**config.mk**
```make
export PLATFORM = ihp-sg13g2
export DESIGN_NAME = fir_tap_sequencer
export DESIGN_NICKNAME = d
export VERILOG_FILES = /design/src/rtl/fir_pkg.sv /design/src/rtl/fir_seq_fifo.sv /design/src/rtl/fir_tap_sequencer.sv
export SDC_FILE = /design/constraint.sdc
export NUM_CORES = 1
export LEC_CHECK = 0
export BUFFER_PORTS_ARGS = -buffer_cell sg13g2_buf_2
export CORE_MARGIN = 22
export CORE_UTILIZATION = 30
export CTS_BUF_LIST = sg13g2_buf_8
export DETAILED_ROUTE_END_ITERATION = 7
export MAX_ROUTING_LAYER = Metal4
export PLACE_DENSITY_LB_ADDON = 0.12
export SYNTH_ARGS = -nofsm -noshare
export SYNTH_HDL_FRONTEND = slang
export SYNTH_SLANG_ARGS = --single-unit
export TNS_END_PERCENT = 50
```
**constraint.sdc**
```tcl
create_clock -name clk -period 2.7 [get_ports clk]
set_input_delay 0.27 -clock clk [delete_from_list [all_inputs] [get_ports clk]]
set_output_delay 0.27 -clock clk [all_outputs]
set_load 0.03 [all_outputs]
```
**src/rtl/fir_pkg.sv**
```systemverilog
// Shared defaults and types for the FIR tap sequencer: capture state encoding
// and the {first, data} entry carried through the sample skid FIFO.
package fir_pkg;
   localparam int FIR_DWIDTH  = 16;
   localparam int FIR_NTAPS   = 64;
   localparam int FIR_FIFO_AW = 3;

   typedef enum logic {
      WAIT_FIRST = 1'b0,
      CAPTURE    = 1'b1
   } cap_state_e;

   typedef struct packed {
      logic                  first;
      logic [FIR_DWIDTH-1:0] data;
   } fifo_entry_t;
endpackage

```
**src/rtl/fir_seq_fifo.sv**
```systemverilog
// Small synchronous FIFO with full/empty flags. The head word is visible
// combinationally so the issue register can load it in the same cycle it pops.
module fir_seq_fifo #(
   parameter int WIDTH   = 17,
   parameter int FIFO_AW = 3
) (
   input  logic             clk,
   input  logic             rst,
   input  logic             wr_en,
   input  logic [WIDTH-1:0] wr_data,
   input  logic             rd_en,
   output logic [WIDTH-1:0] rd_data,
   output logic             full,
   output logic             empty
);
   localparam int DEPTH = 1 << FIFO_AW;

   logic [WIDTH-1:0]   mem [DEPTH];
   logic [FIFO_AW-1:0] wr_ptr_q, wr_ptr_d;
   logic [FIFO_AW-1:0] rd_ptr_q, rd_ptr_d;
   logic [FIFO_AW:0]   count_q, count_d;

   always_comb begin
      wr_ptr_d = wr_ptr_q;
      rd_ptr_d = rd_ptr_q;
      count_d  = count_q;
      if (wr_en) wr_ptr_d = wr_ptr_q + FIFO_AW'(1);
      if (rd_en) rd_ptr_d = rd_ptr_q + FIFO_AW'(1);
      case ({wr_en, rd_en})
         2'b10:   count_d = count_q + (FIFO_AW+1)'(1);
         2'b01:   count_d = count_q - (FIFO_AW+1)'(1);
         default: count_d = count_q;
      endcase
   end

   always_ff @(posedge clk) begin
      if (rst) begin
         wr_ptr_q <= '0;
         rd_ptr_q <= '0;
         count_q  <= '0;
      end else begin
         wr_ptr_q <= wr_ptr_d;
         rd_ptr_q <= rd_ptr_d;
         count_q  <= count_d;
      end
   end

   always_ff @(posedge clk) begin
      if (wr_en) mem[wr_ptr_q] <= wr_data;
   end

   assign rd_data = mem[rd_ptr_q];
   assign full    = (count_q == (FIFO_AW+1)'(DEPTH));
   assign empty   = (count_q == '0);
endmodule

```
**src/rtl/fir_tap_sequencer.sv**
```systemverilog
// Pairs each frame's sample k with coefficient k and issues the pairs to an
// external MAC over valid/ready; forwards the MAC's per-frame result as y.
module fir_tap_sequencer
   import fir_pkg::*;
#(
   parameter int DWIDTH  = FIR_DWIDTH,
   parameter int NTAPS   = FIR_NTAPS,
   parameter int AWIDTH  = $clog2(NTAPS),
   parameter int FIFO_AW = FIR_FIFO_AW
) (
   input  logic              clk,
   input  logic              rst,
   input  logic              s_valid,
   input  logic              s_first,
   input  logic [DWIDTH-1:0] s_data,
   input  logic              coef_we,
   input  logic [AWIDTH-1:0] coef_addr,
   input  logic [DWIDTH-1:0] coef_wdata,
   output logic              mac_valid,
   input  logic              mac_ready,
   output logic [DWIDTH-1:0] mac_a,
   output logic [DWIDTH-1:0] mac_b,
   output logic              mac_first,
   output logic              mac_last,
   input  logic              acc_valid,
   input  logic [DWIDTH-1:0] acc_data,
   output logic              y_valid,
   output logic [DWIDTH-1:0] y_data,
   output logic              ovf,
   output logic              ferr,
   output logic              busy
);
   localparam logic [AWIDTH:0]   CAP_FULL = (AWIDTH+1)'(NTAPS);
   localparam logic [AWIDTH:0]   CAP_ONE  = (AWIDTH+1)'(1);
   localparam logic [AWIDTH-1:0] LAST_TAP = AWIDTH'(NTAPS-1);

   logic              s_valid_q, s_first_q;
   logic [DWIDTH-1:0] s_data_q;
   cap_state_e        cap_state_q, cap_state_d;
   logic [AWIDTH:0]   cap_cnt_q, cap_cnt_d;
   logic              ovf_q, ovf_d, ferr_q, ferr_d;
   fifo_entry_t       push_entry, head;
   logic              push_req, push, pop, fifo_full, fifo_empty;
   logic [DWIDTH-1:0] coef_q [NTAPS];
   logic              mac_valid_q, mac_valid_d, mac_first_q, mac_first_d;
   logic              mac_last_q, mac_last_d, in_frame_q, in_frame_d;
   logic [DWIDTH-1:0] mac_a_q, mac_a_d, mac_b_q, mac_b_d;
   logic [AWIDTH-1:0] iss_cnt_q, iss_cnt_d;
   logic              load, orphan;
   logic              y_valid_q;
   logic [DWIDTH-1:0] y_data_q;

   // Input stage registered so the capture FSM sees a clean, timed sample stream.
   always_ff @(posedge clk) begin
      if (rst) begin
         s_valid_q <= 1'b0;
         s_first_q <= 1'b0;
         s_data_q  <= '0;
      end else begin
         s_valid_q <= s_valid;
         s_first_q <= s_first;
         s_data_q  <= s_data;
      end
   end

   always_comb begin
      cap_state_d      = cap_state_q;
      cap_cnt_d        = cap_cnt_q;
      ovf_d            = ovf_q;
      ferr_d           = ferr_q;
      push_req         = 1'b0;
      push_entry.first = 1'b0;
      push_entry.data  = s_data_q;
      if (s_valid_q) begin
         case (cap_state_q)
            WAIT_FIRST: begin
               if (s_first_q) begin
                  push_req         = 1'b1;
                  push_entry.first = 1'b1;
                  cap_cnt_d        = CAP_ONE;
                  cap_state_d      = CAPTURE;
               end
            end
            CAPTURE: begin
               if (s_first_q) begin
                  if (cap_cnt_q != CAP_FULL) ferr_d = 1'b1;
                  push_req         = 1'b1;
                  push_entry.first = 1'b1;
                  cap_cnt_d        = CAP_ONE;
               end else if (cap_cnt_q != CAP_FULL) begin
                  push_req  = 1'b1;
                  cap_cnt_d = cap_cnt_q + CAP_ONE;
               end
            end
            default: ;
         endcase
      end
      // A pop in the same cycle frees the slot, so a full FIFO still accepts.
      push = push_req && (!fifo_full || pop);
      if (push_req && !push) begin
         ovf_d       = 1'b1;
         cap_state_d = WAIT_FIRST;
         cap_cnt_d   = '0;
      end
   end

   fir_seq_fifo #(
      .WIDTH   ($bits(fifo_entry_t)),
      .FIFO_AW (FIFO_AW)
   ) u_fifo (
      .clk     (clk),
      .rst     (rst),
      .wr_en   (push),
      .wr_data (push_entry),
      .rd_en   (pop),
      .rd_data (head),
      .full    (fifo_full),
      .empty   (fifo_empty)
   );

   always_ff @(posedge clk) begin
      if (coef_we) coef_q[coef_addr] <= coef_wdata;
   end

   always_comb begin
      mac_valid_d = mac_valid_q;
      mac_a_d     = mac_a_q;
      mac_b_d     = mac_b_q;
      mac_first_d = mac_first_q;
      mac_last_d  = mac_last_q;
      iss_cnt_d   = iss_cnt_q;
      in_frame_d  = in_frame_q;
      // A continuation entry with no open frame has nothing to pair with.
      orphan      = !fifo_empty && !head.first && !in_frame_q;
      load        = !fifo_empty && !orphan && (!mac_valid_q || mac_ready);
      pop         = orphan || load;
      if (mac_valid_q && mac_ready) mac_valid_d = 1'b0;
      if (load) begin
         iss_cnt_d   = head.first ? '0 : iss_cnt_q + AWIDTH'(1);
         mac_valid_d = 1'b1;
         mac_a_d     = head.data;
         mac_b_d     = coef_q[iss_cnt_d];
         mac_first_d = head.first;
         mac_last_d  = (iss_cnt_d == LAST_TAP);
         in_frame_d  = !mac_last_d;
      end
   end

   always_ff @(posedge clk) begin
      if (rst) begin
         cap_state_q <= WAIT_FIRST;
         cap_cnt_q   <= '0;
         ovf_q       <= 1'b0;
         ferr_q      <= 1'b0;
         mac_valid_q <= 1'b0;
         mac_a_q     <= '0;
         mac_b_q     <= '0;
         mac_first_q <= 1'b0;
         mac_last_q  <= 1'b0;
         iss_cnt_q   <= '0;
         in_frame_q  <= 1'b0;
         y_valid_q   <= 1'b0;
         y_data_q    <= '0;
      end else begin
         cap_state_q <= cap_state_d;
         cap_cnt_q   <= cap_cnt_d;
         ovf_q       <= ovf_d;
         ferr_q      <= ferr_d;
         mac_valid_q <= mac_valid_d;
         mac_a_q     <= mac_a_d;
         mac_b_q     <= mac_b_d;
         mac_first_q <= mac_first_d;
         mac_last_q  <= mac_last_d;
         iss_cnt_q   <= iss_cnt_d;
         in_frame_q  <= in_frame_d;
         y_valid_q   <= acc_valid;
         if (acc_valid) y_data_q <= acc_data;
      end
   end

   assign mac_valid = mac_valid_q;
   assign mac_a     = mac_a_q;
   assign mac_b     = mac_b_q;
   assign mac_first = mac_first_q;
   assign mac_last  = mac_last_q;
   assign y_valid   = y_valid_q;
   assign y_data    = y_data_q;
   assign ovf       = ovf_q;
   assign ferr      = ferr_q;
   assign busy      = !fifo_empty || mac_valid_q || in_frame_q;
endmodule
```
; After elaboration in Yosys (flattened, before gate mapping)
; Memory sizes are Yosys's and may differ from the RTL's. A register that Yosys moved wholly into a read port is not among the register bits.
; Index checks and enable logic that the tools add are counted.
[word_totals]
regBits = 81
latch_bits = 0
ram_bits = 1160
romBits = 0
in_bits = 61
out_inout_bits = 55
word_cells = 81
mem_count = 2
[op_classes]
add_sub_neg = 6
n_mul = 0
n_div = 0
n_lt_le_gt_ge = 0
eq_ne = 7
shifts = 0
n_mux = 21
n_bitwise = 1
reduce_logical = 26
[memory_table]
columns = name, words, width, read_ports, rd_clocked_by_memory_dff, write_ports, line_no
row1 = coef_q, 64, 16, 1, 1, 1, fir_tap_sequencer.sv:44  ; logic [DWIDTH-1:0] coef_q [NTAPS];
row2 = u_fifo.mem, 8, 17, 1, 1, 1, fir_seq_fifo.sv:18  ; logic [WIDTH-1:0] mem [DEPTH];
[op_table]
columns = op, count
row1 = 2-to-1 mux 7 bit, 3
row2 = one-hot mux 7 bit (2 select lines), 1
row3 = 2-to-1 mux 1 bit, 12
row4 = zero test 1 bit, 8
row5 = one-hot mux 4 bit (2 select lines), 1
row6 = "adder 7 x 1 -> 7 bit, second input constant", 1
row7 = logical AND 1 bit, 7
row8 = "inequality test 7 bit, second input constant", 1
row9 = "adder 3 x 1 -> 3 bit, second input constant", 2
row10 = "adder 6 x 1 -> 6 bit, second input constant", 1
row11 = "== test 6 bit, second input constant", 1
row12 = 2-to-1 mux 3 bit, 2
row13 = 2-to-1 mux 6 bit, 1
row14 = logical OR 1 bit, 5
row15 = "adder 4 x 1 -> 4 bit, second input constant", 1
row16 = "== test 4 bit, second input constant", 1
row17 = zero test 4 bit, 1
row18 = AND reduction 4 bit, 1
row19 = nonzero test 2 bit, 2
row20 = "subtractor 4 x 1 -> 4 bit, second input constant", 1
row21 = "inequality test 3 x 2 -> 1 bit, second input constant", 1
row22 = AND reduction 3 bit, 1
row23 = "== test 2 x 1 -> 1 bit, second input constant", 1
row24 = "== test 2 bit, second input constant", 1
row25 = 4 further kinds, 4

; Depth between registers and ports, before layout
; Gate-level depths: netlist (run 1).
[logic_depth]
word_depth = 13
depth_mapped = 15
ltp_nobuf = 8

; By module
; A second synthesis (run 1) with hierarchy kept.
[hier_totals]
cells_unflattened = 5312
hier_area_um2 = 114084.5
[by_module_without_submodules]
columns = mod, n_inst, cells_each, area_per_inst_um2, seq_area_each_um2
row1 = fir_tap_sequencer, 1, 4874, 101367.4, 54426.6
row2 = fir_seq_fifo, 1, 438, 12717.1, 7299.3

; Worst setup path before layout (run 1)
; OpenSTA, ideal clock, no wires.
[synth_timing]
path_kind = register -> register
start = register (tool-made name)
end = register mac_b_q[7], in the netlist mac_b[7] (read register of coef_q)
setup_time_ps = 122
arrival_time_ps = 1666
required_ps = 2578
path_slack_ps = 911
stages_incl_launch_ff = 14
n_path_buf = 7
synth_period_minus_slack_ps = 1789
path_cell_list = dfrbpq_1 > buf_16 > mux2_1 > mux4_1 > buf_4 > buf_16 > buf_16 > nor2_2 > buf_4 > buf_8 > buf_4 > mux4_1 > a221oi_1 > nor2_1
[synth_rtl]
columns = item, line_no
row1 = "end, declared", fir_tap_sequencer.sv:47  ; logic [DWIDTH-1:0] mac_a_q, mac_a_d, mac_b_q, mac_b_d;

==> results.yml, run 1 <==
outcome:
  result_of_the_run: "finished with violations"
  violations: "max-fanout violations"
cts:
  cts.clk_slew.worst_paths_ns: 0.04
  numClockSinks: 1260
  max-clock-path-buffers: 4
  numCtsBuffers: 208
  clock_latency_ns: 0.53
  tritoncts: "built"
  cts.htree.levels: 5
  cts.root.buffer_cell: "buf_8"
placed_design:
  place_hpwl_mm: 256.7
  port_buffers: 115
  placed_cells_incl_taps: 6738
  final_estimated_routing_congestion_in_global_placement: 0.6513
  post_dp_cell_area_sq_um: 122900
layout:
  seq_area_sq_um: 61730
  final-instance-count-excl-fill: 7039
  syn_to_final_growth_pct: 17.05
  filler_cell_count_in_the_final_layout: 23092
  layout_cell_share_with_drive_strength_beyond_1: 0.09433
  multi_input_area_sq_um: 42760
  final_area_sq_um: 129400
  antenna_cells_inserted: 0
  nets_final: 7094
sta:
  final.setup_skew_ns: 0.03713
  tightest_slew_ns: 0.6164
  drv_fanout: 1
  worst_hold_slack_ns: 0.1427
  finalHoldViolations: 0
  max-slew-margin-rel: 0.7542
  share_of_the_clock_period_used_by_the_worst_path_after_layout: 0.9761
  setup_viol: 0
  grt_setup_unrepaired: "yes"
  timing.setup.tns_ns: 0
  max_freq_mhz: 379.4
  timing_max_transition_violations_final: 0
  finalCriticalPeriod_ns: 2.635
critical_path:
  critical_path.endpoint_type: "register"
  element_type_at_the_critical_path_start: "register"
  critical_path_required_ns: 3.08
  cp.arrival_ns: 3.01
  r2r_cells: 14
  cp_max_fo: 8
  crit_type: "reg2reg"
floorplan:
  core.rowCount: 160
  die_boundary_width_um: 651.0
  core_area_sq_um: 366900
  fp.dieArea_sq_um: 423800
  well_tap_count: 0
  initial_core_util: 0.3012
  ports: 116
  chipHeight_um: 651.0
yosys:
  post-synth-top-count-cell: "mux2_1"
  post_synth_main_area_contributors: "dfrbpq_1, mux2_1, o21ai_1"
  synth.yosys.seq_area_share: 0.5584
  synthesis.area_per_instance_sq_um: 22.00
  yosysWarningCount: 1
  netlist.top_cell.by_area: "dfrbpq_1"
  synth_ff_type: "dfrbpq_1"
  synth_seq_cells: 1260
  synth.lib_cells_used.distinct: 38
  synth_largest_type_area_fraction: 0.5584
  synth_commonest_cells: "mux2_1, dfrbpq_1, o21ai_1"
  number_of_instances_in_the_synthesized_netlist: 5025
  syn_area_sq_um: 110500
worst_hold_path:
  worstHoldPathCells: 2
  worst_hold_path_type: "in2reg"
power:
  cellPowerDensity_nw_per_um2: 355.6
  power_w: 0.04601
  power.static_leakage_nw: 15490
  worst_ir_drop_vdd_mv: 9.694
flow_run:
  maxCapViolations: 0
routing:
  drt_iter0_markers: 2386
  drt_wl_total_mm: 327.7
  viasPerCell: 6.093
  antenna_violating_nets_post_route: 0
  first_pass_iters: 7
  post_drt_wl_per_cell_um: 46.56
  post-route-drc-count: 0
  dr_total_vias: 42891
grt:
  globalRoute.totalOverflow: 0
  grt_util_metal2: 0.2199
  busiest_layer: "Metal2"
  global_route.usage.metal3: 0.1723
  largest_net_degree_at_the_start_of_global_routing: 17
  number_of_antenna_violations_at_the_first_check_in_global_routing: 7
  grt.metal4_usage: 0.001158
  first_global_vias: 46335
  grt_use_total: 0.1341
  grt_first_pass_wirelength_mm: 443.1
==> state kept, by name, summed over array words and instances (netlist names), 3 cells and up, named ones only <==
register / flops
mac_a: 16
coef_q: 1024
u_fifo.rd_ptr_q: 3
s_data_q: 16
mac_b: 16
y_data: 16
u_fifo.wr_ptr_q: 3
u_fifo.count_q: 4
cap_cnt_q: 7
iss_cnt_q: 6
u_fifo.mem: 136
==> path summary, 6_finish.rpt <==
kind                                                  start                           to  slack, ns
worst max-delay path                               register        mac_b[1]$_SDFFE_PP0P_       0.06
worst min-delay path                          coef_wdata[4]      coef_q[50][4]$_DFFE_PP_       0.14
worst max register to register                     register        mac_b[1]$_SDFFE_PP0P_       0.06
worst min register to register  u_fifo.mem[5][16]$_DFFE_PP_  u_fifo.mem[5][16]$_DFFE_PP_       0.29
==> what timing repair did <==
item / 4_1_cts / 5_1_grt
gates cloned: 0 / 0
resized for setup: 28 / 25
setup endpoints to repair: 16 / 13
setup buffers: 11 / 18
pin swaps: 10 / 22
hold endpoints to repair: 65 / 0
hold buffers: 58 / 0
==> layer usage <==
metal	share of wire	wire, um
Metal5	0	0
Metal3	0.48	158300
Metal2	0.49	161500
Metal4	0.024	7908
==> placed cells by master (no fill, tap or decap), drive strengths merged, types with 25 or more instances in the layout <==
| cell type | count |
|---|---|
| dlygate4sd3 | 58 |
| nor2b | 55 |
| nand2 | 271 |
| buf | 1251 |
| nand4 | 25 |
| nor3 | 84 |
| a21oi | 215 |
| nand2b | 61 |
| inv | 91 |
| mux2 | 1335 |
| tiehi | 1260 |
| nand3 | 105 |
| dfrbpq | 1260 |
| nor4 | 39 |
| and2 | 31 |
| or2 | 27 |
| a22oi | 47 |
| a21o | 34 |
| mux4 | 64 |
| o21ai | 312 |
| nor2 | 233 |
| a221oi | 86 |
==> per-stage QoR <==
stage | setup slack (ns) | utilization
global route | -0.07031 | 0.3526
floorplan | 0.9112 | -
finish | 0.06458 | 0.3526
global placement | -0.5367 | 0.3350
detailed placement | -0.4685 | 0.3350
CTS | -0.04220 | 0.3518
==> where the power goes <==
group / total [W] / switching [W] / internal [W]
sequential: 0.0291 / 0.000900 / 0.0282
clock: 0.0110 / 0.00521 / 0.00573
combinational: 0.00595 / 0.00329 / 0.00265
==> critical path: stages, from the launching register on <==
cell and delay, ns:
dfrbpq_2 0.21, mux2_1 0.17, mux4_1 0.21, buf_8 0.09, buf_8 0.08, buf_4 0.10, nand2b_2 0.16, buf_8 0.12
buf_8 0.10, buf_8 0.10, nor3_1 0.09, or3_1 0.14, o21ai_1 0.13, a221oi_1 0.55, a221oi_1 0.22
==> cells by family (layout without fill, tap and decap cells) <==
logic type             count (synthesis)  in the layout  share of synthesized area
AO/OA/AOI/OAI                        694            694                    0.06316
other                                  1           1260                 0.00006566
XOR/XNOR                              23             23                   0.003020
multiplexers                        1399           1399                     0.2412
flip-flops                          1260           1260                     0.5584
AND/OR/NAND/NOR                     1003           1003                    0.07848
buffers and inverters                645           1400                    0.05568
==> final cells by class <==
| cell class | instances | area share |
|---|---|---|
| sequential | 1260 | 0.4771 |
| multi-input combinational | 3119 | 0.3305 |
| timing repair buffer | 1100 | 0.07978 |
| tie | 1260 | 0.07067 |
| clock buffer | 209 | 0.03810 |
| inverter | 84 | 0.003534 |
| clock inverter | 7 | 0.0003646 |
Power figures use the tool's default switching activity.
==> run 2, diff against run 1 <==
--- a/config.mk
+++ b/config.mk
@@ -5,6 +5,7 @@
 export SDC_FILE = /design/constraint.sdc
 export NUM_CORES = 1
 export LEC_CHECK = 0
+export ABC_AREA = 1
 export BUFFER_PORTS_ARGS = -buffer_cell sg13g2_buf_2
 export CORE_MARGIN = 22
 export CORE_UTILIZATION = 30
==> run 2 against run 1 <==
The run still ends with max-fanout violations unresolved. Wire length shrank 10%. Global-route usage shrank 1.7 points. Critical path depth grew 4. Worst setup slack gained 0.083 ns. Core utilization shrank 0.63 points. Via count grew 22%.
==> results.yml, run 2 <==
grt:
  grt_use_total: 0.1174
  grt_first_pass_wirelength_mm: 421.3
  number_of_antenna_violations_at_the_first_check_in_global_routing: 11
  first_global_vias: 53688
  largest_net_degree_at_the_start_of_global_routing: 17
  globalRoute.totalOverflow: 0
yosys:
  synthesis.area_per_instance_sq_um: 15.74
  synth_seq_cells: 1260
  post-synth-top-count-cell: "nand2_1"
  synth.lib_cells_used.distinct: 33
  synth_ff_type: "dfrbpq_1"
  number_of_instances_in_the_synthesized_netlist: 7199
  netlist.top_cell.by_area: "dfrbpq_1"
  post_synth_main_area_contributors: "dfrbpq_1, o21ai_1, nand2_1"
  syn_area_sq_um: 113300
  synth.yosys.seq_area_share: 0.5446
  synth_commonest_cells: "nand2_1, o21ai_1, dfrbpq_1"
  synth_largest_type_area_fraction: 0.5446
  yosysWarningCount: 1
power:
  seqPwrFrac: 0.477
  cellPowerDensity_nw_per_um2: 471.2
  power.static_leakage_nw: 15800
  worst_ir_drop_vdd_mv: 20.55
  netSwitchingPower_w: 0.02008
  power.combinational.fraction: 0.346
  power.share.switching: 0.3271
  cell_internal_pwr_w: 0.04130
  power_w: 0.06140
  clockPowerShare: 0.177
cts:
  cts.clk_slew.worst_paths_ns: 0.03
  cts.root.buffer_cell: "buf_8"
  numCtsBuffers: 208
  cts.htree.levels: 5
  numClockSinks: 1260
  tritoncts: "built"
  max-clock-path-buffers: 4
  clock_latency_ns: 0.53
routing:
  first_pass_iters: 5
  metal3_length_mm: 133.8
  antenna_violating_nets_post_route: 0
  post_drt_wl_per_cell_um: 31.84
  wl_metal4_mm: 5.608
  viasPerCell: 5.654
  dr_total_vias: 52174
  post-route-drc-count: 0
  drt_wl_total_mm: 293.8
  drt_iter0_markers: 2386
  route.layer.metal2.wl_mm: 154.4
layout:
  nets_final: 9274
  largest_register_ffs: 1024
  largestRegisters: "coef_q: 1024 flops, u_fifo.mem: 136 flops"
  syn_to_final_growth_pct: 14.98
  mostFrequentLayoutCells: "nand2_1, o21ai_1, tiehi, dfrbpq_1, buf_1"
  top_register: "coef_q"
  layout_cell_share_with_drive_strength_beyond_1: 0.06768
  most_common_cell_after_layout_fill_and_taps_aside: "nand2_1"
  filler_cell_count_in_the_final_layout: 24884
  utilization: 0.3463
sta:
  drv_fanout: 3
  final.setup_skew_ns: 0.02524
  finalHoldViolations: 0
  setup_slack_ns: 0.1474
  timing_max_transition_violations_final: 0
  tightest_slew_ns: 0.7541
  finalCriticalPeriod_ns: 2.553
  share_of_the_clock_period_used_by_the_worst_path_after_layout: 0.9454
  grt_setup_unrepaired: "yes"
  setup_viol: 0
  max_freq_mhz: 391.8
  max-slew-margin-rel: 0.6993
placed_design:
  place_hpwl_mm: 224.7
  final_estimated_routing_congestion_in_global_placement: 0.5710
  port_buffers: 115
  dp_slack_ns: -0.2256
outcome:
  violations: "max-fanout violations"
  result_of_the_run: "finished with violations"
critical_path:
  crit_type: "reg2reg"
  cp.arrival_ns: 2.93
  critical_path.endpoint_type: "register"
  critical_path_required_ns: 3.08
  cp_max_fo: 8
  element_type_at_the_critical_path_start: "register"
floorplan:
  core_area_sq_um: 376200
  core.rowCount: 162
  ports: 116
  chipHeight_um: 658.6
  fp.dieArea_sq_um: 433800
  initial_core_util: 0.3012
  well_tap_count: 0
  die_boundary_width_um: 658.6
worst_hold_path:
  worst_hold_path_type: "in2reg"
flow_run:
  maxCapViolations: 0
## run 2: what timing repair did
| item | 4_1_cts | 5_1_grt |
|---|---|---|
| gates resized for setup | 2 | 11 |
| setup buffers | 5 | 0 |
| endpoints found under the hold margin | 37 | 0 |
| pin swaps | 3 | 0 |
| setup endpoints to repair | 13 | 12 |
| hold buffers | 45 | 0 |
## run 2: kinds of logic (layout without fill, tap and decap cells)
group / after synthesis / in the layout / synth area share
other cells: 1 / 1268 / 0.00006404
simple gates: 3158 / 3158 / 0.2265
xor+xnor: 6 / 6 / 0.0007684
compound gates: 1741 / 1741 / 0.1396
flops: 1260 / 1260 / 0.5446
mux: 1 / 1 / 0.0001601
buf+inv: 1032 / 1794 / 0.08831
## run 2: power groups by stage
| stage | registers (W) | logic [W] | clock network [W] |
|---|---|---|---|
| 6_report | 0.0293 | 0.0212 | 0.0109 |
| 5_1_grt | 0.0295 | 0.0237 | 0.0119 |
| 4_1_cts | 0.0293 | 0.0215 | 0.0111 |
| 3_5_place_dp | 0.0296 | 0.0213 | 0 |
| 3_3_place_gp | 0.0296 | 0.0213 | 0 |
| 2_1_floorplan | 0.0294 | 0.0142 | 0 |
## run 2: cell type report
type / instances / area, sq um / area share
tie cells: 1260 / 9145 / 0.07018
clock inverters: 8 / 50.80 / 0.0003899
inverters: 304 / 1700 / 0.01305
multi-input cells: 4906 / 41600 / 0.3193
repair buffers: 1273 / 11110 / 0.08526
flip-flops and latches: 1260 / 61730 / 0.4737
clock buffers: 209 / 4930 / 0.03783
diodes: 8 / 43.55 / 0.0003342
## run 2: through the flow
stage          std cells  hold WS [ns]  TNS (ns)  instance area (sq um)
4_1_cts             9220       0.04574         0                 130200
3_5_place_dp        8953        0.2784    -1.299                 124500
2_1_floorplan       8458        0.2572         0                 122500
5_1_grt             9223       0.04853  -0.04074                 130300
6_report            9228        0.1576         0                 130300
3_3_place_gp        8952        0.2745    -1.476                 124400
## run 2: critical path, cell delays in order, from the launching register on
cell,delay (ns)
dfrbpq_2,0.23
nand2_1,0.09
nand3_1,0.06
nand3_1,0.08
buf_4,0.10
nand2_2,0.06
buf_8,0.09
nand2_2,0.15
inv_4,0.16
buf_4,0.18
buf_4,0.15
buf_2,0.18
nand3_1,0.12
nand3_1,0.07
a21oi_1,0.14
nor2_2,0.17
nand2_1,0.12
a21oi_2,0.16
a21oi_1,0.11
## run 2: layer usage
layer | global-route usage | vias to the layer above | share of wire
Metal5 | - | - | 0
Metal4 | 0.0004330 | 0 | 0.019
Metal3 | 0.1433 | 662 | 0.46
Metal2 | 0.2025 | 24120 | 0.53
Metal1 | - | 27392 | -
## run 2: final timing paths
path	start	to	slack (ns)	cells after the start
setup / recovery	register	mac_b[8]$_SDFFE_PP0P_	0.15	18
hold / removal	coef_wdata[15]	coef_q[8][15]$_DFFE_PP_	0.16	3
setup reg to reg	register	mac_b[8]$_SDFFE_PP0P_	0.15	18
hold reg to reg	coef_q[46][5]$_DFFE_PP_	coef_q[46][5]$_DFFE_PP_	0.29	2
==> run 3, diff against run 2 <==
--- a/config.mk
+++ b/config.mk
@@ -7,7 +7,6 @@
 export LEC_CHECK = 0
 export ABC_AREA = 1
 export BUFFER_PORTS_ARGS = -buffer_cell sg13g2_buf_2
-export CORE_MARGIN = 22
 export CORE_UTILIZATION = 30
 export CTS_BUF_LIST = sg13g2_buf_8
 export DETAILED_ROUTE_END_ITERATION = 7
==> run 3 against run 2 <==
The flow still finishes with violations (max-fanout violations). Flip-flop and latch count stayed put. Clock skew decreased by 0.0059 ns. Maximum frequency rose by 2.8%. Critical path depth up 1. Design area is essentially flat. Final cell count about the same. First-iteration DRC count up 1.3%. Clock power about the same. Sequential share of layout area is essentially flat. Via count decreased by 0.33%. Critical endpoint is now mac_b[14]$_SDFFE_PP0P_.
==> results.yml, run 3 (synthesis gave the netlist of run 2 again) <==
outcome:
  result_of_the_run: "finished with violations"
  violations: "max-fanout violations"
flow_run:
  maxCapViolations: 0
floorplan:
  ports: 116
  initial_core_util: 0.3015
  core_area_sq_um: 375900
  chipHeight_um: 649.6
  fp.dieArea_sq_um: 422000
  core.rowCount: 162
  well_tap_count: 0
  die_boundary_width_um: 649.6
sta:
  setup_slack_ns: 0.2163
  max_freq_mhz: 402.6
  tightest_slew_ns: 0.6607
  timing_max_transition_violations_final: 0
  drv_fanout: 2
  share_of_the_clock_period_used_by_the_worst_path_after_layout: 0.9199
  finalHoldViolations: 0
  final.setup_skew_ns: 0.01936
  grt_setup_unrepaired: "yes"
  max-slew-margin-rel: 0.7365
  setup_viol: 0
  finalCriticalPeriod_ns: 2.484
grt:
  grt_first_pass_wirelength_mm: 422.9
  grt_use_total: 0.1211
  number_of_antenna_violations_at_the_first_check_in_global_routing: 13
  largest_net_degree_at_the_start_of_global_routing: 17
  first_global_vias: 54116
  globalRoute.totalOverflow: 0
cts:
  cts.root.buffer_cell: "buf_8"
  tritoncts: "built"
  clock_latency_ns: 0.52
  numCtsBuffers: 208
  numClockSinks: 1260
  max-clock-path-buffers: 4
  cts.clk_slew.worst_paths_ns: 0.04
  cts.htree.levels: 5
critical_path:
  cp.arrival_ns: 2.87
  element_type_at_the_critical_path_start: "register"
  critical_path.endpoint_type: "register"
  critical_path_required_ns: 3.09
  crit_type: "reg2reg"
  cp_max_fo: 8
  r2r_cells: 19
power:
  power.share.switching: 0.3260
  seqPwrFrac: 0.476
  power.static_leakage_nw: 15790
  worst_ir_drop_vdd_mv: 22.86
  power.combinational.fraction: 0.348
  cell_internal_pwr_w: 0.04155
  cellPowerDensity_nw_per_um2: 472.9
  netSwitchingPower_w: 0.02011
  power_w: 0.06167
  clockPowerShare: 0.176
routing:
  drt_iter0_markers: 2418
  wl_metal4_mm: 6.423
  antenna_violating_nets_post_route: 0
  dr_total_vias: 52002
  drt_wl_total_mm: 295.1
  post_drt_wl_per_cell_um: 31.97
  metal3_length_mm: 141.7
  first_pass_iters: 5
  viasPerCell: 5.633
  route.layer.metal2.wl_mm: 147.0
  post-route-drc-count: 0
placed_design:
  post_dp_cell_area_sq_um: 124500
  dp_slack_ns: -0.2171
  port_buffers: 115
  final_estimated_routing_congestion_in_global_placement: 0.5639
  placed_cells_incl_taps: 8959
  place_hpwl_mm: 228.5
layout:
  largest_register_ffs: 1024
  syn_to_final_growth_pct: 15.07
  utilization: 0.3469
  largestRegisters: "coef_q: 1024 flops, u_fifo.mem: 136 flops"
  most_common_cell_after_layout_fill_and_taps_aside: "nand2_1"
  layout_cell_share_with_drive_strength_beyond_1: 0.06676
  mostFrequentLayoutCells: "nand2_1, o21ai_1, dfrbpq_1, tiehi, buf_1"
  final-instance-count-excl-fill: 9232
  nets_final: 9280
  top_register: "coef_q"
  final_area_sq_um: 130400
worst_hold_path:
  worstHoldPathCells: 3
  worst_hold_path_type: "in2reg"
[run 3: metal layers]
layer	GRT usage	up-vias	share of wire
Metal1	-	27413	-
Metal2	0.1975	23918	0.50
Metal3	0.1562	671	0.48
Metal4	0.001188	0	0.022
Metal5	-	-	0
[run 3: final timing paths]
| path | startpoint | slack [ns] | end |
|---|---|---|---|
| hold reg to reg | coef_q[12][12]$_DFFE_PP_ | 0.28 | coef_q[12][12]$_DFFE_PP_ |
| hold / removal | rst | 0.13 | s_data_q[0]$_SDFF_PP0_ |
| setup / recovery | register | 0.22 | mac_b[14]$_SDFFE_PP0P_ |
| setup reg to reg | register | 0.22 | mac_b[14]$_SDFFE_PP0P_ |
[run 3: cell type report]
type	instances	area, sq um
repair buffers	1279	11190
flip-flops and latches	1260	61730
inverters	304	1696
clock buffers	210	4953
multi-input cells	4906	41630
diodes	5	27.22
fillers	24837	245500
tie cells	1260	9145
clock inverters	8	45.36
[run 3: what timing repair did]
item | CTS | global route
setup buffers | 0 | 10
hold buffers | 39 | 1
setup endpoints to repair | 8 | 23
gates resized for setup | 6 | 21
pin swaps | 0 | 7
hold endpoints to repair | 35 | 3
[run 3: metrics by stage]
stage | hold slack, ns | TNS (ns)
3_5_place_dp | 0.2784 | -1.209
5_1_grt | 0.03471 | -0.03427
6_report | 0.1268 | 0
3_3_place_gp | 0.2752 | -0.8656
2_1_floorplan | 0.2572 | 0
4_1_cts | 0.0008739 | 0
[run 3: worst max-delay path, stage by stage, from the launching register on]
cell and delay, ns:
dfrbpq_1 0.27, nand2_1 0.10, nand2_1 0.05, nand3_1 0.16, nand2_2 0.08, buf_8 0.09, nand2_2 0.13, inv_4 0.15
buf_8 0.13, buf_8 0.09, buf_4 0.13, buf_1 0.11, nand3_1 0.09, nand3_1 0.06, nand3_1 0.20, nand3_1 0.10
nand2_1 0.13, nand2_1 0.06, nand2_1 0.11, a21oi_1 0.09
[run 3: power by group through the flow]
stage / registers (W) / logic [W] / clock network (W)
after global routing: 0.0295 / 0.0241 / 0.0118
after CTS: 0.0294 / 0.0216 / 0.0111
after floorplan: 0.0294 / 0.0142 / 0
after detailed placement: 0.0296 / 0.0215 / 0
final: 0.0293 / 0.0215 / 0.0109
after global placement: 0.0296 / 0.0216 / 0
